Note: the PDK is modified. The flow below ran on IHP SG13G2 with a modified .lib file, in which the cells' delays, pin capacitances and power were randomly rescaled. The results are therefore not those of the original IHP SG13G2. The other PDK files (.lef, .gds, wire RC) are unchanged.

===== config.mk =====
export PLATFORM = ihp-sg13g2
export DESIGN_NAME = alu_seq_flat
export DESIGN_NICKNAME = d
export VERILOG_FILES = /design/src/rtl/alu_seq_if.sv /design/src/rtl/alu_seq.sv /design/src/flat_wrapper.sv
export SDC_FILE = /design/constraint.sdc
export NUM_CORES = 1
export LEC_CHECK = 0
export CAP_MARGIN = 5
export CELL_PAD_IN_SITES_DETAIL_PLACEMENT = 1
export CELL_PAD_IN_SITES_GLOBAL_PLACEMENT = 1
export CORE_ASPECT_RATIO = 0.75
export CORE_MARGIN = 24
export CORE_UTILIZATION = 50
export CTS_BUF_LIST = sg13g2_buf_4
export CTS_CLUSTER_SIZE = 8
export DETAILED_ROUTE_END_ITERATION = 6
export DONT_BUFFER_PORTS = 1
export GPL_ROUTABILITY_DRIVEN = 1
export LIB_FILES = /design/modified/sg13g2_stdcell_typ_1p20V_25C.lib
export PLACE_DENSITY_LB_ADDON = 0.1
export SLEW_MARGIN = 40
export SYNTH_ARGS = -nofsm -noshare
export SYNTH_HDL_FRONTEND = slang
export SYNTH_SLANG_ARGS = --single-unit

===== constraint.sdc =====
create_clock -name clk -period 5.93 [get_ports clk]
set_clock_uncertainty 0.05 [all_clocks]
set_input_delay 1.186 -clock clk [delete_from_list [all_inputs] [get_ports clk]]
set_output_delay 1.186 -clock clk [all_outputs]
set_load 0.01 [all_outputs]

===== src/rtl/alu_seq_if.sv =====
// Handshake bus between the operand issuer (master) and alu_seq (slave).
// Both directions use valid/ready; result flags travel alongside o.
interface alu_seq_if #(
  parameter int unsigned W = 4
);
  logic         in_valid;
  logic         in_ready;
  logic [3:0]   opr;
  logic [W-1:0] a;
  logic [W-1:0] b;
  logic         out_valid;
  logic         out_ready;
  logic [W-1:0] o;
  logic         zero;
  logic         carry;
  logic         ovf;
  logic         neg;

  modport master (
    output in_valid, opr, a, b, out_ready,
    input  in_ready, out_valid, o, zero, carry, ovf, neg
  );

  modport slave (
    input  in_valid, opr, a, b, out_ready,
    output in_ready, out_valid, o, zero, carry, ovf, neg
  );
endinterface


===== src/rtl/alu_seq.sv =====
// Registered W-bit ALU with valid/ready handshakes, status flags and an
// iterative shift-add multiplier on opcode 10.
module alu_seq #(
  parameter int unsigned W = 4
) (
  input  logic      clk,
  input  logic      rst_n,
  alu_seq_if.slave  bus
);

  localparam int unsigned CW      = (W > 2) ? $clog2(W) : 1;
  localparam logic [3:0]  OP_MUL  = 4'd10;
  localparam logic [W-1:0] MAX_POS = {1'b0, {(W-1){1'b1}}};
  localparam logic [W-1:0] MIN_NEG = {1'b1, {(W-1){1'b0}}};

  typedef enum logic [1:0] {S_IDLE, S_BUSY, S_DONE} state_t;

  state_t          state_q, state_d;
  logic [W-1:0]    o_q, o_d;
  logic            zero_q, zero_d, carry_q, carry_d, ovf_q, ovf_d, neg_q, neg_d;
  logic [2*W-1:0]  mcand_q, mcand_d, prod_q, prod_d;
  logic [W-1:0]    mplier_q, mplier_d;
  logic [CW-1:0]   cnt_q, cnt_d;

  logic            accept;
  logic [W:0]      sum, diff;
  logic [W-1:0]    alu_o;
  logic            alu_c, alu_v;
  logic [2*W-1:0]  prod_acc;

  assign bus.in_ready  = (state_q == S_IDLE) || ((state_q == S_DONE) && bus.out_ready);
  assign bus.out_valid = (state_q == S_DONE);
  assign bus.o         = o_q;
  assign bus.zero      = zero_q;
  assign bus.carry     = carry_q;
  assign bus.ovf       = ovf_q;
  assign bus.neg       = neg_q;

  assign accept   = bus.in_valid && bus.in_ready;
  assign prod_acc = prod_q + (mplier_q[0] ? mcand_q : '0);

  // Single-cycle datapath: result plus carry/overflow for every non-MUL opcode
  always_comb begin
    sum   = {1'b0, bus.a} + {1'b0, bus.b};
    diff  = {1'b0, bus.a} - {1'b0, bus.b};
    alu_o = '0;
    alu_c = 1'b0;
    alu_v = 1'b0;
    case (bus.opr)
      4'd0: begin
        alu_o = sum[W-1:0];
        alu_c = sum[W];
        alu_v = (bus.a[W-1] == bus.b[W-1]) && (sum[W-1] != bus.a[W-1]);
      end
      4'd1: begin
        alu_o = diff[W-1:0];
        alu_c = diff[W];
        alu_v = (bus.a[W-1] != bus.b[W-1]) && (diff[W-1] != bus.a[W-1]);
      end
      4'd2:  alu_o = bus.a & bus.b;
      4'd3:  alu_o = bus.a | bus.b;
      4'd4:  alu_o = bus.a ^ bus.b;
      4'd5:  alu_o = ~bus.a;
      4'd6: begin
        alu_o = {bus.a[W-2:0], 1'b0};
        alu_c = bus.a[W-1];
      end
      4'd7: begin
        alu_o = {1'b0, bus.a[W-1:1]};
        alu_c = bus.a[0];
      end
      4'd8: begin
        alu_o = bus.a + W'(1);
        alu_c = &bus.a;
        alu_v = (bus.a == MAX_POS);
      end
      4'd9: begin
        alu_o = bus.a - W'(1);
        alu_c = (bus.a == '0);
        alu_v = (bus.a == MIN_NEG);
      end
      4'd11: alu_o = {bus.a[W-2:0], bus.a[W-1]};
      4'd12: alu_o = ~(bus.a & bus.b);
      4'd13: alu_o = ~(bus.a | bus.b);
      4'd14: alu_o = W'(bus.a == bus.b);
      4'd15: alu_o = W'(bus.a < bus.b);
      default: alu_o = '0;
    endcase
  end

  // Next-state: accept/issue, MUL iteration and result registration
  always_comb begin
    state_d  = state_q;
    o_d      = o_q;
    zero_d   = zero_q;
    carry_d  = carry_q;
    ovf_d    = ovf_q;
    neg_d    = neg_q;
    mcand_d  = mcand_q;
    mplier_d = mplier_q;
    prod_d   = prod_q;
    cnt_d    = cnt_q;
    case (state_q)
      S_IDLE, S_DONE: begin
        if (accept) begin
          if (bus.opr == OP_MUL) begin
            state_d  = S_BUSY;
            mcand_d  = {{W{1'b0}}, bus.a};
            mplier_d = bus.b;
            prod_d   = '0;
            cnt_d    = '0;
          end else begin
            state_d = S_DONE;
            o_d     = alu_o;
            carry_d = alu_c;
            ovf_d   = alu_v;
            zero_d  = (alu_o == '0);
            neg_d   = alu_o[W-1];
          end
        end else if ((state_q == S_DONE) && bus.out_ready) begin
          state_d = S_IDLE;
        end
      end
      S_BUSY: begin
        prod_d   = prod_acc;
        mcand_d  = mcand_q << 1;
        mplier_d = mplier_q >> 1;
        cnt_d    = cnt_q + CW'(1);
        if (cnt_q == CW'(W-1)) begin
          state_d = S_DONE;
          o_d     = prod_acc[W-1:0];
          carry_d = |prod_acc[2*W-1:W];
          ovf_d   = 1'b0;
          zero_d  = (prod_acc[W-1:0] == '0);
          neg_d   = prod_acc[W-1];
        end
      end
      default: state_d = S_IDLE;
    endcase
  end

  always_ff @(posedge clk or negedge rst_n) begin
    if (!rst_n) begin
      state_q  <= S_IDLE;
      o_q      <= '0;
      zero_q   <= 1'b0;
      carry_q  <= 1'b0;
      ovf_q    <= 1'b0;
      neg_q    <= 1'b0;
      mcand_q  <= '0;
      mplier_q <= '0;
      prod_q   <= '0;
      cnt_q    <= '0;
    end else begin
      state_q  <= state_d;
      o_q      <= o_d;
      zero_q   <= zero_d;
      carry_q  <= carry_d;
      ovf_q    <= ovf_d;
      neg_q    <= neg_d;
      mcand_q  <= mcand_d;
      mplier_q <= mplier_d;
      prod_q   <= prod_d;
      cnt_q    <= cnt_d;
    end
  end

endmodule


===== src/flat_wrapper.sv =====
// flat-port wrapper written by rule: the top's interface ports become plain ports
module alu_seq_flat 
#(
  parameter int unsigned W = 4
)
  (clk, rst_n, bus_in_valid, bus_opr, bus_a, bus_b, bus_out_ready, bus_in_ready, bus_out_valid, bus_o, bus_zero, bus_carry, bus_ovf, bus_neg);
  alu_seq_if #(.W(W)) bus_i ();
  input  logic clk;
  input  logic rst_n;
  input wire logic [$bits(bus_i.in_valid)-1:0] bus_in_valid;
  input wire logic [$bits(bus_i.opr)-1:0] bus_opr;
  input wire logic [$bits(bus_i.a)-1:0] bus_a;
  input wire logic [$bits(bus_i.b)-1:0] bus_b;
  input wire logic [$bits(bus_i.out_ready)-1:0] bus_out_ready;
  output wire logic [$bits(bus_i.in_ready)-1:0] bus_in_ready;
  output wire logic [$bits(bus_i.out_valid)-1:0] bus_out_valid;
  output wire logic [$bits(bus_i.o)-1:0] bus_o;
  output wire logic [$bits(bus_i.zero)-1:0] bus_zero;
  output wire logic [$bits(bus_i.carry)-1:0] bus_carry;
  output wire logic [$bits(bus_i.ovf)-1:0] bus_ovf;
  output wire logic [$bits(bus_i.neg)-1:0] bus_neg;
  assign bus_i.in_valid = bus_in_valid;
  assign bus_i.opr = bus_opr;
  assign bus_i.a = bus_a;
  assign bus_i.b = bus_b;
  assign bus_i.out_ready = bus_out_ready;
  assign bus_in_ready = bus_i.in_ready;
  assign bus_out_valid = bus_i.out_valid;
  assign bus_o = bus_i.o;
  assign bus_zero = bus_i.zero;
  assign bus_carry = bus_i.carry;
  assign bus_ovf = bus_i.ovf;
  assign bus_neg = bus_i.neg;
  alu_seq #(.W(W)) u_core (.clk(clk), .rst_n(rst_n), .bus(bus_i));
endmodule

===== ihp-sg13g2_excerpts/config.mk =====
# Some lines of ihp-sg13g2/config.mk
# The design's config.mk overrides what is set with ?=.
export DONT_USE_CELLS += \
sg13g2_lgcp_1 \
sg13g2_sighold \
sg13g2_slgcp_1 \
sg13g2_dfrbp_2
export IO_PLACER_V ?= Metal2
export IO_PLACER_H ?= Metal3
export MIN_ROUTING_LAYER    ?= Metal2
export MAX_ROUTING_LAYER    ?= Metal5

===== ihp-sg13g2_excerpts/tech.lef =====
# Some lines of ihp-sg13g2/lef/sg13g2_tech.lef
LAYER Metal1
  TYPE ROUTING ;
  DIRECTION HORIZONTAL ;
  PITCH 0.42 ;
  WIDTH 0.16 ;
END Metal1
LAYER Metal2
  TYPE ROUTING ;
  DIRECTION VERTICAL ;
  PITCH 0.48 ;
  WIDTH 0.20 ;
END Metal2
LAYER Metal3
  TYPE ROUTING ;
  DIRECTION HORIZONTAL ;
  PITCH 0.42 ;
  WIDTH 0.20 ;
END Metal3
LAYER Metal4
  TYPE ROUTING ;
  DIRECTION VERTICAL ;
  PITCH 0.48 ;
  WIDTH 0.20 ;
END Metal4
LAYER Metal5
  TYPE ROUTING ;
  DIRECTION HORIZONTAL ;
  PITCH 0.42 ;
  WIDTH 0.20 ;
END Metal5
# Some lines of ihp-sg13g2/lef/sg13g2_stdcell.lef
SITE CoreSite
  CLASS CORE ;
  SIZE 0.48 BY 3.78 ;
END CoreSite

===== ihp-sg13g2_excerpts/setRC.tcl =====
# Some lines of ihp-sg13g2/setRC.tcl
# Resistance in kohm and capacitance in pF, per um of wire. Final timing uses extracted values instead.
set_layer_rc -layer Metal2 -resistance 2.53519E-03 -capacitance 1.69121E-04
set_layer_rc -layer Metal3 -resistance 1.54329E-03 -capacitance 1.82832E-04
set_layer_rc -layer Metal4 -resistance 6.31424E-04 -capacitance 1.66454E-04
set_layer_rc -layer Metal5 -resistance 6.84051E-04 -capacitance 8.57431E-05
set_wire_rc -signal -resistance 2.07259E-03 -capacitance 1.73072E-04
set_wire_rc -clock -resistance 2.48603E-03 -capacitance 1.44812E-04

===== ihp-sg13g2_excerpts/modified/cells.lib =====
/* modified .lib: these are not the original PDK's values */
/* An excerpt, not the whole library; the values are the modified ones that the flow read. Cells:
   for some kinds of gate, the type with the most total area after synthesis of run 1. Some cells of
   the worst setup path after synthesis of run 1 are included. Some of that path's arcs have their
   delay table, with only the index points near the path's slews and loads. Of an arc's conditions,
   only those that set its delay on the path are kept. The other tables are samples, cut to their
   first index points. Everything else is left out. */
/* /design/modified/sg13g2_stdcell_typ_1p20V_25C.lib (modified) */
library (sg13g2_stdcell_typ_1p20V_25C) {
  delay_model : table_lookup;
  capacitive_load_unit (1,pf);
  leakage_power_unit : "1pW";
  time_unit : "1ns";
  voltage_unit : "1V";
  nom_voltage : 1.2;
  power_lut_template (POWER_7x7ds1) {
    variable_1 : input_transition_time;
    variable_2 : total_output_net_capacitance;
  }
  lu_table_template (TIMING_DELAY_7x7ds1) {
    variable_1 : input_net_transition;
    variable_2 : total_output_net_capacitance;
  }
  power_lut_template (passive_POWER_7x1ds1) {
    variable_1 : input_transition_time;
  }
  cell (sg13g2_a21oi_1) {
    area : 9.072;
    cell_leakage_power : 209.493;
    pin (Y) {
      direction : "output";
      function : "!((A1*A2)+B1)";
      internal_power () {
        related_pin : "B1";
        rise_power (POWER_7x7ds1) {
          index_1 ("0.0186, 0.0966");
          index_2 ("0.001, 0.0234");
          values ( \
            "0.0015213, 0.00182483", \
            "0.00148097, 0.00165601" \
          );
        }
      }
    }
    pin (A1) {
      direction : "input";
      capacitance : 0.00319476;
    }
    pin (A2) {
      direction : "input";
      capacitance : 0.00323246;
    }
    pin (B1) {
      direction : "input";
      capacitance : 0.00305099;
    }
  }
  cell (sg13g2_a221oi_1) {
    area : 14.5152;
    pin (Y) {
      direction : "output";
      function : "!((A1*A2)+(B1*B2)+C1)";
      timing () {
        related_pin : "C1";
        timing_sense : negative_unate;
        timing_type : combinational;
        when : "(!A1 * !A2 * B1 * !B2)";
        cell_fall (TIMING_DELAY_7x7ds1) {
          index_1 ("0.0186, 0.0966");
          index_2 ("0.001, 0.0234");
          values ( \
            "0.0374975, 0.114222", \
            "0.0748668, 0.183631" \
          );
        }
      }
    }
    pin (A1) {
      direction : "input";
      capacitance : 0.00314454;
    }
    pin (A2) {
      direction : "input";
      capacitance : 0.00318262;
    }
    pin (B1) {
      direction : "input";
      capacitance : 0.0031;
    }
    pin (B2) {
      direction : "input";
      capacitance : 0.00320183;
    }
    pin (C1) {
      direction : "input";
      capacitance : 0.00302725;
    }
  }
  cell (sg13g2_and2_1) {
    area : 9.072;
    cell_leakage_power : 195.406;
    pin (X) {
      direction : "output";
      function : "(A*B)";
      timing () {
        related_pin : "A";
        timing_sense : positive_unate;
        timing_type : combinational;
        cell_rise (TIMING_DELAY_7x7ds1) {
          index_1 ("0.0186, 0.0966");
          index_2 ("0.001, 0.0234");
          values ( \
            "0.0656345, 0.133731", \
            "0.0975023, 0.166563" \
          );
        }
      }
    }
    pin (A) {
      direction : "input";
      capacitance : 0.00376299;
    }
    pin (B) {
      direction : "input";
      capacitance : 0.00375346;
    }
  }
  cell (sg13g2_buf_1) {
    area : 7.2576;
    pin (X) {
      direction : "output";
      function : "A";
      timing () {
        related_pin : "A";
        timing_sense : positive_unate;
        timing_type : combinational;
        cell_rise (TIMING_DELAY_7x7ds1) {
          index_1 ("0.0186, 0.0966");
          index_2 ("0.001, 0.0234, 0.039, 0.0648");
          values ( \
            "0.0457248, 0.10609, 0.14618, 0.212353", \
            "0.0763364, 0.13729, 0.177445, 0.243515" \
          );
        }
      }
    }
    pin (A) {
      direction : "input";
      capacitance : 0.00258026;
    }
  }
  cell (sg13g2_buf_16) {
    area : 45.36;
    cell_leakage_power : 2133.5;
    pin (X) {
      direction : "output";
      function : "A";
    }
    pin (A) {
      direction : "input";
      capacitance : 0.0194369;
    }
  }
  cell (sg13g2_dfrbpq_1) {
    area : 48.9888;
    cell_leakage_power : 612.619;
    pin (Q) {
      direction : "output";
      function : "IQ";
      timing () {
        related_pin : "CLK";
        timing_sense : non_unate;
        timing_type : rising_edge;
        cell_rise (TIMING_DELAY_7x7ds1) {
          index_1 ("0.0186, 0.0966");
          index_2 ("0.001, 0.0234");
          values ( \
            "0.242284, 0.343412", \
            "0.300519, 0.402538" \
          );
        }
      }
    }
    pin (CLK) {
      direction : "input";
      capacitance : 0.00271429;
      internal_power () {
        rise_power (passive_POWER_7x1ds1) {
          index_1 ("0.0186, 0.0966");
          values ( \
            "0.0115991, 0.0111935" \
          );
        }
      }
    }
    pin (D) {
      direction : "input";
      capacitance : 0.00139123;
    }
    pin (RESET_B) {
      direction : "input";
      capacitance : 0.00498493;
    }
    ff (IQ,IQN) {
      clear : "RESET_B'";
      clocked_on : "CLK";
      next_state : "D";
    }
  }
  cell (sg13g2_inv_1) {
    area : 5.4432;
    cell_leakage_power : 87.5744;
    pin (Y) {
      direction : "output";
      function : "!(A)";
      timing () {
        related_pin : "A";
        timing_sense : negative_unate;
        timing_type : combinational;
        cell_rise (TIMING_DELAY_7x7ds1) {
          index_1 ("0.0186, 0.0966");
          index_2 ("0.001, 0.0234");
          values ( \
            "0.0234438, 0.0967825", \
            "0.0454101, 0.145212" \
          );
        }
      }
    }
    pin (A) {
      direction : "input";
      capacitance : 0.0028101;
    }
  }
  cell (sg13g2_mux2_1) {
    area : 18.144;
    cell_leakage_power : 206.925;
    pin (X) {
      direction : "output";
      function : "(!S*A0)+(S*A1)";
      timing () {
        related_pin : "A0";
        timing_sense : positive_unate;
        timing_type : combinational;
        cell_rise (TIMING_DELAY_7x7ds1) {
          index_1 ("0.0186, 0.0966, 0.174");
          index_2 ("0.001, 0.0234");
          values ( \
            "0.101869, 0.192928", \
            "0.147661, 0.239148", \
            "0.178822, 0.271461" \
          );
        }
      }
    }
    pin (A0) {
      direction : "input";
      capacitance : 0.00319763;
    }
    pin (A1) {
      direction : "input";
      capacitance : 0.0033173;
    }
    pin (S) {
      direction : "input";
      capacitance : 0.00580786;
    }
  }
  cell (sg13g2_nand2_1) {
    area : 7.2576;
    cell_leakage_power : 76.3709;
    pin (Y) {
      direction : "output";
      function : "!(A*B)";
      timing () {
        related_pin : "A";
        timing_sense : negative_unate;
        timing_type : combinational;
        cell_fall (TIMING_DELAY_7x7ds1) {
          index_1 ("0.0186, 0.0966, 0.174");
          index_2 ("0.001, 0.0234");
          values ( \
            "0.0431135, 0.177523", \
            "0.0756916, 0.236807", \
            "0.094055, 0.287713" \
          );
        }
      }
    }
    pin (A) {
      direction : "input";
      capacitance : 0.00352083;
    }
    pin (B) {
      direction : "input";
      capacitance : 0.00363331;
    }
  }
  cell (sg13g2_nand4_1) {
    area : 10.8864;
    pin (Y) {
      direction : "output";
      function : "!(A*B*C*D)";
      timing () {
        related_pin : "D";
        timing_sense : negative_unate;
        timing_type : combinational;
        cell_fall (TIMING_DELAY_7x7ds1) {
          index_1 ("0.0186, 0.0966, 0.174, 0.3294");
          index_2 ("0.001, 0.0234");
          values ( \
            "0.118628, 0.373073", \
            "0.155575, 0.414679", \
            "0.180895, 0.448213", \
            "0.218061, 0.506241" \
          );
        }
      }
    }
    pin (A) {
      direction : "input";
      capacitance : 0.00350266;
    }
    pin (B) {
      direction : "input";
      capacitance : 0.00367261;
    }
    pin (C) {
      direction : "input";
      capacitance : 0.00369547;
    }
    pin (D) {
      direction : "input";
      capacitance : 0.00365919;
    }
  }
  cell (sg13g2_nor2_1) {
    area : 7.2576;
    cell_leakage_power : 141.799;
    pin (Y) {
      direction : "output";
      function : "!(A+B)";
    }
    pin (A) {
      direction : "input";
      capacitance : 0.00377044;
    }
    pin (B) {
      direction : "input";
      capacitance : 0.00361963;
    }
  }
  cell (sg13g2_nor4_1) {
    area : 10.8864;
    pin (Y) {
      direction : "output";
      function : "!(A+B+C+D)";
      timing () {
        related_pin : "B";
        timing_sense : negative_unate;
        timing_type : combinational;
        cell_rise (TIMING_DELAY_7x7ds1) {
          index_1 ("0.0966, 0.174");
          index_2 ("0.001, 0.0234");
          values ( \
            "0.134675, 0.400066", \
            "0.151267, 0.42086" \
          );
        }
      }
    }
    pin (A) {
      direction : "input";
      capacitance : 0.00370357;
    }
    pin (B) {
      direction : "input";
      capacitance : 0.00372372;
    }
    pin (C) {
      direction : "input";
      capacitance : 0.00368569;
    }
    pin (D) {
      direction : "input";
      capacitance : 0.00351241;
    }
  }
  cell (sg13g2_o21ai_1) {
    area : 9.072;
    cell_leakage_power : 159.566;
    pin (Y) {
      direction : "output";
      function : "!((A1+A2)*B1)";
      timing () {
        related_pin : "A1";
        timing_sense : negative_unate;
        timing_type : combinational;
        cell_rise (TIMING_DELAY_7x7ds1) {
          index_1 ("0.0186, 0.0966, 0.174");
          index_2 ("0.001, 0.0234, 0.039");
          values ( \
            "0.0621626, 0.207973, 0.307815", \
            "0.0886739, 0.23811, 0.338215", \
            "0.105912, 0.263901, 0.364373" \
          );
        }
      }
      internal_power () {
        related_pin : "B1";
        rise_power (POWER_7x7ds1) {
          index_1 ("0.0186, 0.0966, 0.174");
          index_2 ("0.001, 0.0234");
          values ( \
            "0.00222672, 0.00290197", \
            "0.00202507, 0.00259164", \
            "0.00222003, 0.00240144" \
          );
        }
      }
    }
    pin (A1) {
      direction : "input";
      capacitance : 0.00333783;
    }
    pin (A2) {
      direction : "input";
      capacitance : 0.00330719;
    }
    pin (B1) {
      direction : "input";
      capacitance : 0.00317753;
    }
  }
  cell (sg13g2_or2_1) {
    area : 9.072;
    cell_leakage_power : 167.747;
    pin (X) {
      direction : "output";
      function : "(A+B)";
      timing () {
        related_pin : "A";
        timing_sense : positive_unate;
        timing_type : combinational;
        cell_rise (TIMING_DELAY_7x7ds1) {
          index_1 ("0.0186, 0.0966, 0.174");
          index_2 ("0.001, 0.0234, 0.039");
          values ( \
            "0.0631307, 0.137022, 0.185667", \
            "0.104754, 0.179231, 0.227936", \
            "0.131597, 0.207048, 0.255706" \
          );
        }
      }
    }
    pin (A) {
      direction : "input";
      capacitance : 0.00237;
    }
    pin (B) {
      direction : "input";
      capacitance : 0.00220524;
    }
  }
  cell (sg13g2_xnor2_1) {
    area : 14.5152;
    cell_leakage_power : 284.36;
    pin (Y) {
      direction : "output";
      function : "!(A^B)";
      timing () {
        related_pin : "A";
        timing_sense : non_unate;
        timing_type : combinational;
        cell_rise (TIMING_DELAY_7x7ds1) {
          index_1 ("0.0186, 0.0966");
          index_2 ("0.001, 0.0234, 0.039");
          values ( \
            "0.0745227, 0.255389, 0.378595", \
            "0.112255, 0.299459, 0.423164" \
          );
        }
      }
    }
    pin (A) {
      direction : "input";
      capacitance : 0.00708346;
    }
    pin (B) {
      direction : "input";
      capacitance : 0.00641127;
    }
  }
}

The following results are with the modified .lib, not the original.
== Use of the excerpt's cells after synthesis of run 1 ==
{| class="wikitable"
|+ Cells by type
! library cell !! number !! area (um^2)
|-
| dfrbpq_1 || 31 || 1518.7
|-
| o21ai_1 || 50 || 453.6
|-
| a21oi_1 || 36 || 326.6
|-
| nand2_1 || 39 || 283.0
|-
| buf_16 || 5 || 226.8
|-
| buf_1 || 31 || 225.0
|-
| mux2_1 || 12 || 217.7
|-
| nor2_1 || 30 || 217.7
|-
| xnor2_1 || 11 || 159.7
|-
| nand4_1 || 10 || 108.9
|-
| a221oi_1 || 7 || 101.6
|-
| and2_1 || 11 || 99.8
|-
| inv_1 || 18 || 98.0
|-
| nor4_1 || 8 || 87.1
|-
| or2_1 || 3 || 27.2
|-
| other types (20) || 124 || 1365.8
|-
| all cells || 426 || 5517.1
|}

== Slew, load and delay along the worst setup path after synthesis of run 1 ==
Ideal clock, no wire load.

* Path type: input to register
* Arrival at the input port: 1.1860 ns

{| class="wikitable"
|+ Arcs
! library cell !! pins !! transitions !! input transition (ns) !! fanout !! load capacitance (pF) !! cell delay (ns) !! output arrival (ns)
|-
| buf_1 || A -> X || rise -> rise || 0.0000 || 8 || 0.0283 || 0.1113 || 1.2973
|-
| buf_2 || A -> X || rise -> rise || 0.1135 || 10 || 0.0438 || 0.1524 || 1.4496
|-
| nand2_1 || A -> Y || rise -> fall || 0.0912 || 2 || 0.0065 || 0.1126 || 1.5622
|-
| a21oi_1 || B1 -> Y || fall -> rise || 0.0894 || 1 || 0.0031 || 0.1225 || 1.6847
|-
| a221oi_1 || C1 -> Y || rise -> fall || 0.0959 || 1 || 0.0030 || 0.0841 || 1.7688
|-
| a21oi_1 || B1 -> Y || fall -> rise || 0.1174 || 2 || 0.0076 || 0.1772 || 1.9461
|-
| nand4_1 || D -> Y || rise -> fall || 0.1533 || 1 || 0.0037 || 0.2065 || 2.1526
|-
| nor4_1 || B -> Y || fall -> rise || 0.1418 || 1 || 0.0030 || 0.1686 || 2.3211
|-
| a21o_1 || A2 -> X || rise -> rise || 0.1296 || 1 || 0.0014 || 0.1929 || 2.5140
|}

* Data arrival time: 2.5140 ns
* Data required time: 5.6911 ns
* Slack: 3.1771 ns

The following results are with the modified .lib, not the original.
==> flow_summary_export.csv, run 1 <==
group,metric,value,unit
cts,cts_root_buffer,"buf_4",
global_route,grt_usage,7.52,%
finish,antenna_cells,0,
cts,post-cts-setup-buffers,0,
cts,path_clk_slew,0.03,ns
routing,drtPass1Iterations,4,
sta,finalHoldViolations,0,
sta,drv_fanout,0,
critical_path,crit_family,"simple AND/OR/NAND/NOR gates",
routing,postRouteAntennaNets,0,
critical_path,cp-start-kind,"input pin",
cts,cts_tree,"done",
outcome,run_status,"completed",
critical_path,r2r_slack,3.36,ns
logic_synthesis,synthCells,426,
logic_synthesis,yosys.area.top_type,"dfrbpq_1",
sta,min_period,2.76,ns
routing,wl_metal3,6910,microns
global_route,grt_pass1_wl,20600,microns
power,p_leak,470,nW
critical_path,worst-setup-path-type,"input pin to flop",
routing,viasPerCell,7.17,
critical_path,crit_chain,"nand2b_1 > nor3_1 > nand2b_1 > and2_1 > a22oi_1 > nand2b_1",
place,gp_congestion,0.510,
floorplan,top_level_ports,26,
cts,cts.sinks,31,
cts,cts_buffer_depth,2,
cts,ctsResizeCount,0,
logic_synthesis,synth_top_area_share,27.5,%
run,maxCapViolations,0,
cts,htree_levels,3,
finish,nFillCells,781,
sta,drv_slew,0,
global_route,antenna_found_initial,0,
finish,area_growth,-5.23,%
finish,multiInputGateArea,0.00335,sq mm
critical_path,slowest_delay,0.42,ns
floorplan,rows,23,
cts,insertion_delay,0.20,ns
sta,setup_viol,0,
floorplan,die-area,0.0235,sq mm
sta,fin_crit_sh,46.5,%
floorplan,chipHeight,139,microns
finish,num-nets-final,428,
place,dpl.hpwl,9800,microns
critical_path,cp_num_buf_inv,0,
cts,cts-buffers-inserted,9,
floorplan,fp.dieW,169,microns
logic_synthesis,netlist_area,0.00552,sq mm
logic_synthesis,yosys-top-cells-count,"o21ai_1, nand2_1, a21oi_1",
logic_synthesis,yosysSeqAreaShare,27.5,%
logic_synthesis,synth.area.top_cells,"dfrbpq_1, o21ai_1, a21oi_1, nand2_1, nand3_1",
critical_path,worst_path_most_repeated_cell,"nand2b_1",
global_route,grt_start_max_net_pins,32,
critical_path,crit_fanout,14,
logic_synthesis,synth_warnings,1,
finish,drive_above_1_share,4.62,%
critical_path,critPathCaptureType,"flop",
global_route,grt_pass1_vias,3242,
sta,hold_slack,0.395,ns
critical_path,slowest_stage,"nand2b_1",
sta,slew_headroom,78.9,%
routing,metal2_length,5450,microns
power,ir_worst_vdd,1890,uV
critical_path,cp.arrival,2.71,ns
global_route,grt.overflow.total,0,
min_path,hold_path_class,"flop to flop",
floorplan,start_util,52.5,%
logic_synthesis,synthFlopType,"dfrbpq_1",
routing,wl,12600,microns
logic_synthesis,yosysMostFrequentCell,"o21ai_1",
routing,routedWlPerCell,30.6,microns
logic_synthesis,synth.avg_cell_area,13.0,sq um
cts,cts_hold_buffers,0,
floorplan,taps,0,
critical_path,worst_ep_required_time,5.89,ns
logic_synthesis,synth-seq-cells,31,
routing,route.metal4.wl,222,microns
floorplan,fp.coreArea,0.0105,sq mm
routing,via_count,2945,
logic_synthesis,syn-num-nets,442,
power,power.density,154,mW/mm^2
place,port_buffers,0,
logic_synthesis,yosys.cell_types.count,35,
finish,regArea,0.00152,sq mm
sta,worst_slew_pin_slew,0.529,ns
sta,rsz0062_at_grt,"no",
routing,drc_errors,0,
sta,fmax,363,MHz
sta,finalSetupTns,0,ns
routing,drt_iter0_drc,162,
layout make-up:
cell class,count,share of cell area [%]
timing repair buffer,16,2.22
clock inverter,1,0.104
inverter,19,2.08
sequential,31,29.0
clock buffer,9,2.50
multi-input combinational,335,64.1
worst register-to-register path, stage by stage, from the launching register on:
cell      delay, ns
dfrbpq_1       0.45
nand2_2        0.19
a22oi_1        0.41
a21oi_2        0.33
xnor2_1        0.30
mux2_2         0.32
nor4_2         0.11
a221oi_1       0.15
final timing paths:
kind / startpoint / cells after the start / end
setup / recovery: bus_opr[2] / 6 / u_core.prod_q[6]$_DFFE_PN0P_
hold reg to reg: u_core.cnt_q[1]$_DFFE_PN0P_ / 1 / u_core.cnt_q[1]$_DFFE_PN0P_
max in group asynchronous: rst_n / 0 / u_core.prod_q[0]$_DFFE_PN0P_
hold / removal: u_core.cnt_q[1]$_DFFE_PN0P_ / 1 / u_core.cnt_q[1]$_DFFE_PN0P_
setup reg to reg: u_core.mcand_q[2]$_DFFE_PN0P_ / 7 / u_core.bus.carry$_DFFE_PN0P_
min in group asynchronous: rst_n / 0 / u_core.prod_q[5]$_DFFE_PN0P_
layer usage:
layer / track usage [%] / up-vias / part of all wire [%]
Metal5: 0 / - / 0
Metal4: 0 / 0 / 1.8
Metal3: 14.9 / 46 / 55
Metal2: 15.0 / 1416 / 43
Metal1: - / 1483 / -
cells by family after synthesis:
group / after synthesis / synth area share (%)
muxes: 14 / 4.67
buffers and inverters: 60 / 11.8
and+or+nand+nor: 185 / 29.9
DFF: 31 / 27.5
AOI/OAI and AO/OA: 120 / 21.9
xor gates and xnor gates: 16 / 4.21
sequential cells by signal, indices dropped and copies added, names as in the netlist:
register,cells
u_core.mplier_q,4
u_core.bus.carry,1
u_core.state_q,2
u_core.bus.o,3
u_core.bus.zero,1
u_core.bus.ovf,1
u_core.bus.neg,1
u_core.prod_q,8
u_core.mcand_q,8
u_core.cnt_q,2
through the flow:
stage	instances	util [%]	power, mW	area, sq um	worst slack [ns]
after detailed placement	401	48.4	0.711	5090	2.95
after CTS	411	49.7	0.806	5230	3.17
final	411	49.7	0.805	5230	3.17
after global routing	411	49.7	0.856	5230	2.91
after floorplan	426	-	0.700	5520	3.18
after global placement	401	48.4	0.705	5090	3.06
layout by cell type (no fill, tap or decap), drive strengths merged:
cell / synthesis / routed
or4: 1 / 1
and2: 11 / 11
nand2b: 12 / 12
inv: 19 / 20
dfrbpq: 31 / 31
buf: 41 / 25
nor3: 16 / 16
mux2: 14 / 14
xnor2: 11 / 11
nor4: 9 / 9
a221oi: 7 / 7
or3: 2 / 2
a21o: 11 / 11
or2: 3 / 3
xor2: 5 / 5
nand3b: 5 / 5
nor2b: 13 / 13
nor2: 30 / 30
nand2: 41 / 41
a22oi: 13 / 13
nand4: 10 / 10
nand3: 28 / 28
and4: 2 / 2
a21oi: 39 / 39
and3: 2 / 2
o21ai: 50 / 50
report_power, final:
part	switching (mW)	internal (mW)	total, mW
Sequential	0.0667	0.397	0.464
Clock	0.0511	0.0415	0.0930
Combinational	0.156	0.0928	0.248
Total	0.273	0.531	0.805
(Power assumes the default switching activity.)
==> inputs of run 2 (changes only) <==
--- a/config.mk
+++ b/config.mk
@@ -5,12 +5,13 @@
 export SDC_FILE = /design/constraint.sdc
 export NUM_CORES = 1
 export LEC_CHECK = 0
+export ABC_AREA = 1
 export CAP_MARGIN = 5
 export CELL_PAD_IN_SITES_DETAIL_PLACEMENT = 1
 export CELL_PAD_IN_SITES_GLOBAL_PLACEMENT = 1
 export CORE_ASPECT_RATIO = 0.75
 export CORE_MARGIN = 24
-export CORE_UTILIZATION = 50
+export CORE_UTILIZATION = 44
 export CTS_BUF_LIST = sg13g2_buf_4
 export CTS_CLUSTER_SIZE = 8
 export DETAILED_ROUTE_END_ITERATION = 6
==> constraint.sdc (replaced) <==
create_clock -name clk -period 2.3 [get_ports clk]
set_clock_uncertainty 0.05 [all_clocks]
set_input_delay 0.46 -clock clk [delete_from_list [all_inputs] [get_ports clk]]
set_output_delay 0.46 -clock clk [all_outputs]
set_load 0.01 [all_outputs]
The following results are with the modified .lib, not the original.
==> flow_summary_export.csv, run 2 <==
group,metric,value,unit
floorplan,rows,22,
logic_synthesis,yosys.cell_types.count,29,
critical_path,slowest_stage,"dfrbpq_1",
finish,final_common_cell,"nor2_1",
finish,num-nets-final,416,
routing,wl,10200,microns
floorplan,taps,0,
critical_path,crit_fanout,4,
logic_synthesis,synth.area.top_cells,"dfrbpq_1, nor2_1, o21ai_1, inv_1, nand2_1",
sta,setup_slack,0.217,ns
power,p_clk_share,12.2,%
logic_synthesis,yosysSeqAreaShare,34.3,%
floorplan,fp.dieW,164,microns
power,pwr-share-comb,29.2,%
place,dpl.hpwl,8440,microns
floorplan,die-area,0.0221,sq mm
sta,fin_crit_sh,90.6,%
power,power.density,433,mW/mm^2
finish,antenna_cells,0,
cts,cts_hold_buffers,0,
finish,drive_above_1_share,7.77,%
critical_path,cp_num_buf_inv,1,
routing,routedWlPerCell,25.6,microns
sta,fmax,480,MHz
sta,finalHoldViolations,0,
routing,route.metal4.wl,79,microns
critical_path,cp.arrival,2.06,ns
critical_path,cp-start-kind,"flop",
sta,worst_slew_pin_slew,0.263,ns
sta,drv_slew,0,
logic_synthesis,yosys-top-cells-count,"nor2_1, inv_1, o21ai_1",
critical_path,slowest_delay,0.34,ns
critical_path,worst_path_most_repeated_cell,"nor2b_2",
sta,setup_viol,0,
finish,fin_util,47.9,%
finish,final_cell_mix,"nor2_1, inv_1, o21ai_1, nand2_1, dfrbpq_1",
logic_synthesis,synth_warnings,1,
power,seq_power_share,58.5,%
place,gp_congestion,0.503,
power,power.switching,0.600,mW
cts,cts.sinks,31,
sta,finalSetupTns,0,ns
cts,ctsResizeCount,0,
logic_synthesis,synth-seq-cells,31,
cts,htree_levels,3,
global_route,grt_usage,6.56,%
sta,slew_headroom,89.5,%
logic_synthesis,synthFlopType,"dfrbpq_1",
logic_synthesis,netlist_area,0.00443,sq mm
global_route,grt_pass1_vias,2684,
run,maxCapViolations,0,
cts,cts_root_buffer,"buf_4",
floorplan,chipHeight,135,microns
routing,drtPass1Iterations,4,
min_path,hold_path_class,"input pin to flop",
cts,insertion_delay,0.21,ns
routing,viasPerCell,6.05,
place,port_buffers,0,
global_route,grt.overflow.total,0,
logic_synthesis,syn-num-nets,394,
critical_path,worst-setup-path-type,"flop to flop",
routing,drc_errors,0,
logic_synthesis,synth_top_area_share,34.3,%
critical_path,critPathCaptureType,"flop",
cts,path_clk_slew,0.04,ns
power,ir_worst_vdd,7680,uV
critical_path,crit_family,"simple AND/OR/NAND/NOR gates",
power,p_int,1.39,mW
logic_synthesis,synthCells,378,
critical_path,crit_chain,"nand3_1 > o21ai_1 > inv_1 > nor2b_2 > nor2b_2 > nor2b_2 > nor2b_2 > nor2b_2 > nor2b_2 > xnor2_1 > nand2b_1 > nor2_1 > nor2b_2 > o21ai_1",
logic_synthesis,yosysMostFrequentCell,"nor2_1",
outcome,run_status,"completed",
routing,metal2_length,4430,microns
cts,cts_tree,"done",
cts,cts_buffer_depth,2,
finish,top_regs,"u_core.mcand_q x8, u_core.prod_q x8, u_core.mplier_q x4",
global_route,antenna_found_initial,0,
routing,postRouteAntennaNets,0,
floorplan,top_level_ports,26,
global_route,grt_start_max_net_pins,32,
power,switching_share,30.1,%
sta,min_period,2.08,ns
place,pre_cts_ws,0.0523,ns
logic_synthesis,synth.avg_cell_area,11.7,sq um
routing,routed.top_layer,"Metal4",
routing,drt_iter0_drc,96,
sta,rsz0062_at_grt,"no",
cts,post-cts-setup-buffers,0,
sta,drv_fanout,0,
floorplan,start_util,46.1,%
cts,cts-buffers-inserted,9,
finish,area_growth,3.89,%
routing,wl_metal3,5690,microns
critical_path,worst_ep_required_time,2.27,ns
logic_synthesis,yosys.area.top_type,"dfrbpq_1",
power,p_leak,440,nW
power,power,1.99,mW
routing,via_count,2413,
floorplan,fp.coreArea,0.00962,sq mm
global_route,grt_pass1_wl,16400,microns
==> run 2: cell count changes in the layout (fill, tap and decap cells not counted), moves of 5 or more <==
cell,delta
nor2_1,+47
nand3b_1,-5
a221oi_1,-6
nor2b_1,-7
a21oi_1,-10
inv_1,+47
nand3_1,-23
a21o_1,-8
a22oi_1,-7
and2_1,-8
nor2b_2,+10
nand2b_1,-9
nand4_1,-10
mux2_1,-11
==> run 2: metal layers <==
metal   vias to the layer above  GRT usage [%]
Metal5                        -              0
Metal4                        0              0
Metal3                       27           12.9
Metal2                     1119           13.2
Metal1                     1267              -
==> run 2: area by class of cell <==
type	instances	area (sq um)
Multi-Input combinational cell	271	2430
Timing Repair Buffer	18	132
Sequential cell	31	1520
Fill cell	755	5020
Clock buffer	9	131
Clock inverter	1	5.44
Inverter	69	383
==> run 2: path summary, 6_finish.rpt <==
kind	from	endpoint	slack (ns)	cells after the start
worst max-delay path	u_core.mplier_q[0]$_DFFE_PN0P_	u_core.bus.carry$_DFFE_PN0P_	0.22	14
worst min-delay path	bus_a[0]	u_core.mcand_q[0]$_DFFE_PN0P_	0.33	2
worst max register to register	u_core.mplier_q[0]$_DFFE_PN0P_	u_core.bus.carry$_DFFE_PN0P_	0.22	14
worst min register to register	u_core.mcand_q[7]$_DFFE_PN0P_	u_core.mcand_q[7]$_DFFE_PN0P_	0.38	2
max in group asynchronous	rst_n	u_core.bus.ovf$_DFFE_PN0P_	1.80	0
min in group asynchronous	rst_n	u_core.prod_q[4]$_DFFE_PN0P_	0.35	0
==> run 2: logic make-up after synthesis <==
| kind of cell | after synthesis | share of synthesized area [%] |
|---|---|---|
| compound gates | 89 | 19.0 |
| xor+xnor | 14 | 4.58 |
| buf+inv | 76 | 10.8 |
| flops | 31 | 34.3 |
| mux | 1 | 0.409 |
| simple gates | 167 | 30.9 |
==> run 2: power groups by stage <==
stage / Clock (mW) / Sequential [mW] / Combinational, mW
after global placement: 0 / 1.17 / 0.567
after CTS: 0.247 / 1.17 / 0.582
after global routing: 0.268 / 1.19 / 0.656
final: 0.244 / 1.17 / 0.583
after floorplan: 0 / 1.14 / 0.497
after detailed placement: 0 / 1.17 / 0.582
==> run 2: per-stage QoR <==
stage,hold WS (ns),instances,area [sq um]
3_3_place_gp,0.366,389,4470
4_1_cts,0.335,399,4600
6_report,0.335,399,4600
3_5_place_dp,0.372,389,4470
5_1_grt,0.321,399,4600
2_1_floorplan,0.347,378,4430
==> inputs of run 3 (changes only) <==
--- a/config.mk
+++ b/config.mk
@@ -10,7 +10,7 @@
 export CELL_PAD_IN_SITES_DETAIL_PLACEMENT = 1
 export CELL_PAD_IN_SITES_GLOBAL_PLACEMENT = 1
 export CORE_ASPECT_RATIO = 0.75
-export CORE_MARGIN = 24
+export CORE_MARGIN = 30
 export CORE_UTILIZATION = 44
 export CTS_BUF_LIST = sg13g2_buf_4
 export CTS_CLUSTER_SIZE = 8
The following results are with the modified .lib, not the original.
==> flow_summary_export.csv, run 3 (synthesis results as in run 2) <==
group,metric,value,unit
sta,worst_slew_pin_slew,0.235,ns
global_route,grt_start_max_net_pins,32,
finish,final_common_cell,"nor2_1",
finish,antenna_cells,0,
sta,finalHoldViolations,0,
floorplan,rows,22,
sta,drv_slew,0,
routing,drtPass1Iterations,4,
finish,stdcell_area,0.00460,sq mm
finish,fin_cells,398,
power,pwr-share-comb,29.2,%
global_route,antenna_found_initial,0,
floorplan,chipHeight,147,microns
place,dp.cells,388,
cts,cts.sinks,31,
cts,cts_hold_buffers,0,
routing,routedWlPerCell,26.4,microns
critical_path,cp.arrival,2.07,ns
cts,htree_levels,3,
run,maxCapViolations,0,
sta,slew_headroom,90.6,%
power,p_int,1.39,mW
sta,fmax,477,MHz
cts,insertion_delay,0.21,ns
floorplan,fp.dieW,176,microns
critical_path,crit_fanout,4,
sta,min_period,2.09,ns
finish,nFillCells,739,
power,p_leak,443,nW
routing,via_count,2405,
critical_path,crit_chain,"inv_1 > nor2_2 > nor2_2 > a21oi_2 > a21oi_2 > o21ai_1 > o21ai_1 > o21ai_1 > nor2_1 > nor2b_1 > nor2_1 > nor2b_1 > nand2_1 > o21ai_1 > nor2b_1",
cts,cts_root_buffer,"buf_4",
routing,drc_errors,0,
power,p_clk_share,12.1,%
floorplan,fp.coreArea,0.00958,sq mm
sta,rsz0062_at_grt,"no",
critical_path,slowest_delay,0.22,ns
routing,postRouteAntennaNets,0,
critical_path,worst_path_most_repeated_cell,"o21ai_1",
power,ir_worst_vdd,4910,uV
global_route,grt_usage,5.61,%
place,pre_cts_ws,0.00482,ns
critical_path,reg2reg_from,"u_core.mplier_q[0]$_DFFE_PN0P_",
critical_path,worst-setup-path-type,"input pin to flop",
routing,viasPerCell,6.04,
finish,final_cell_mix,"nor2_1, inv_1, o21ai_1, nand2_1, dfrbpq_1",
power,seq_power_share,58.7,%
cts,ctsResizeCount,0,
critical_path,worst_ep_required_time,2.28,ns
sta,drv_fanout,0,
critical_path,startpoint,"bus_b[1]",
sta,setup_viol,0,
power,power.switching,0.593,mW
critical_path,critPathCaptureType,"flop",
floorplan,start_util,46.3,%
critical_path,cp-start-kind,"input pin",
power,power.density,432,mW/mm^2
place,port_buffers,0,
critical_path,cp_num_buf_inv,1,
finish,regArea,0.00152,sq mm
critical_path,crit_family,"simple AND/OR/NAND/NOR gates",
floorplan,top_level_ports,26,
place,dpl.hpwl,8630,microns
routing,wl,10500,microns
sta,setup_slack,0.205,ns
floorplan,die-area,0.0258,sq mm
power,switching_share,29.8,%
finish,multiInputGateArea,0.00243,sq mm
min_path,hold_path_class,"input pin to async pin",
cts,post-cts-setup-buffers,0,
sta,finalSetupTns,0,ns
cts,cts-buffers-inserted,9,
global_route,grt_pass1_vias,2687,
finish,num-nets-final,415,
outcome,run_status,"completed",
finish,area_growth,3.77,%
cts,path_clk_slew,0.04,ns
place,dpl_cell_area,0.00446,sq mm
critical_path,slowest_stage,"o21ai_1",
floorplan,taps,0,
finish,top_regs,"u_core.mcand_q x8, u_core.prod_q x8, u_core.mplier_q x4",
cts,cts_buffer_depth,2,
place,gp_congestion,0.567,
sta,fin_crit_sh,91.1,%
finish,drive_above_1_share,8.04,%
global_route,grt_pass1_wl,16700,microns
cts,cts_tree,"done",
global_route,grt.overflow.total,0,
routing,drt_iter0_drc,96,
run 3: per-stage QoR:
step / utilization (%) / total power, mW / hold WS, ns
finish: 48.0 / 1.99 / 0.349
CTS: 48.0 / 2.00 / 0.357
floorplan: - / 1.64 / 0.347
global route: 48.0 / 2.10 / 0.341
global placement: 46.6 / 1.74 / 0.363
detailed placement: 46.6 / 1.75 / 0.366
run 3: layout make-up:
| type | count | area share (%) |
|---|---|---|
| multi-input combinational | 271 | 52.9 |
| inverter | 69 | 8.32 |
| clock inverter | 1 | 0.118 |
| timing repair buffer | 17 | 2.76 |
| clock buffer | 9 | 2.84 |
| sequential | 31 | 33.0 |
run 3: metal layers:
metal,vias up,wire [microns],track usage [%]
Metal1,1269,-,-
Metal2,1111,4350,10.5
Metal5,-,19,0
Metal3,23,6040,11.7
Metal4,2,86,0
run 3: path summary, 6_finish.rpt:
path / to / slack (ns) / cells after the start
max: u_core.bus.zero$_DFFE_PN0P_ / 0.21 / 15
max reg2reg: u_core.bus.carry$_DFFE_PN0P_ / 0.27 / 16
min: u_core.mcand_q[5]$_DFFE_PN0P_ / 0.35 / 0
min reg2reg: u_core.prod_q[7]$_DFFE_PN0P_ / 0.40 / 2
min in group clk: u_core.mcand_q[0]$_DFFE_PN0P_ / 0.35 / 2
max in group asynchronous: u_core.bus.o[0]$_DFFE_PN0P_ / 1.81 / 0
run 3: power groups by stage:
stage / clock (mW) / sequential [mW] / combinational, mW
after detailed placement: 0 / 1.18 / 0.578
final: 0.241 / 1.17 / 0.580
after CTS: 0.248 / 1.17 / 0.582
after floorplan: 0 / 1.14 / 0.497
after global routing: 0.267 / 1.19 / 0.652
after global placement: 0 / 1.17 / 0.564
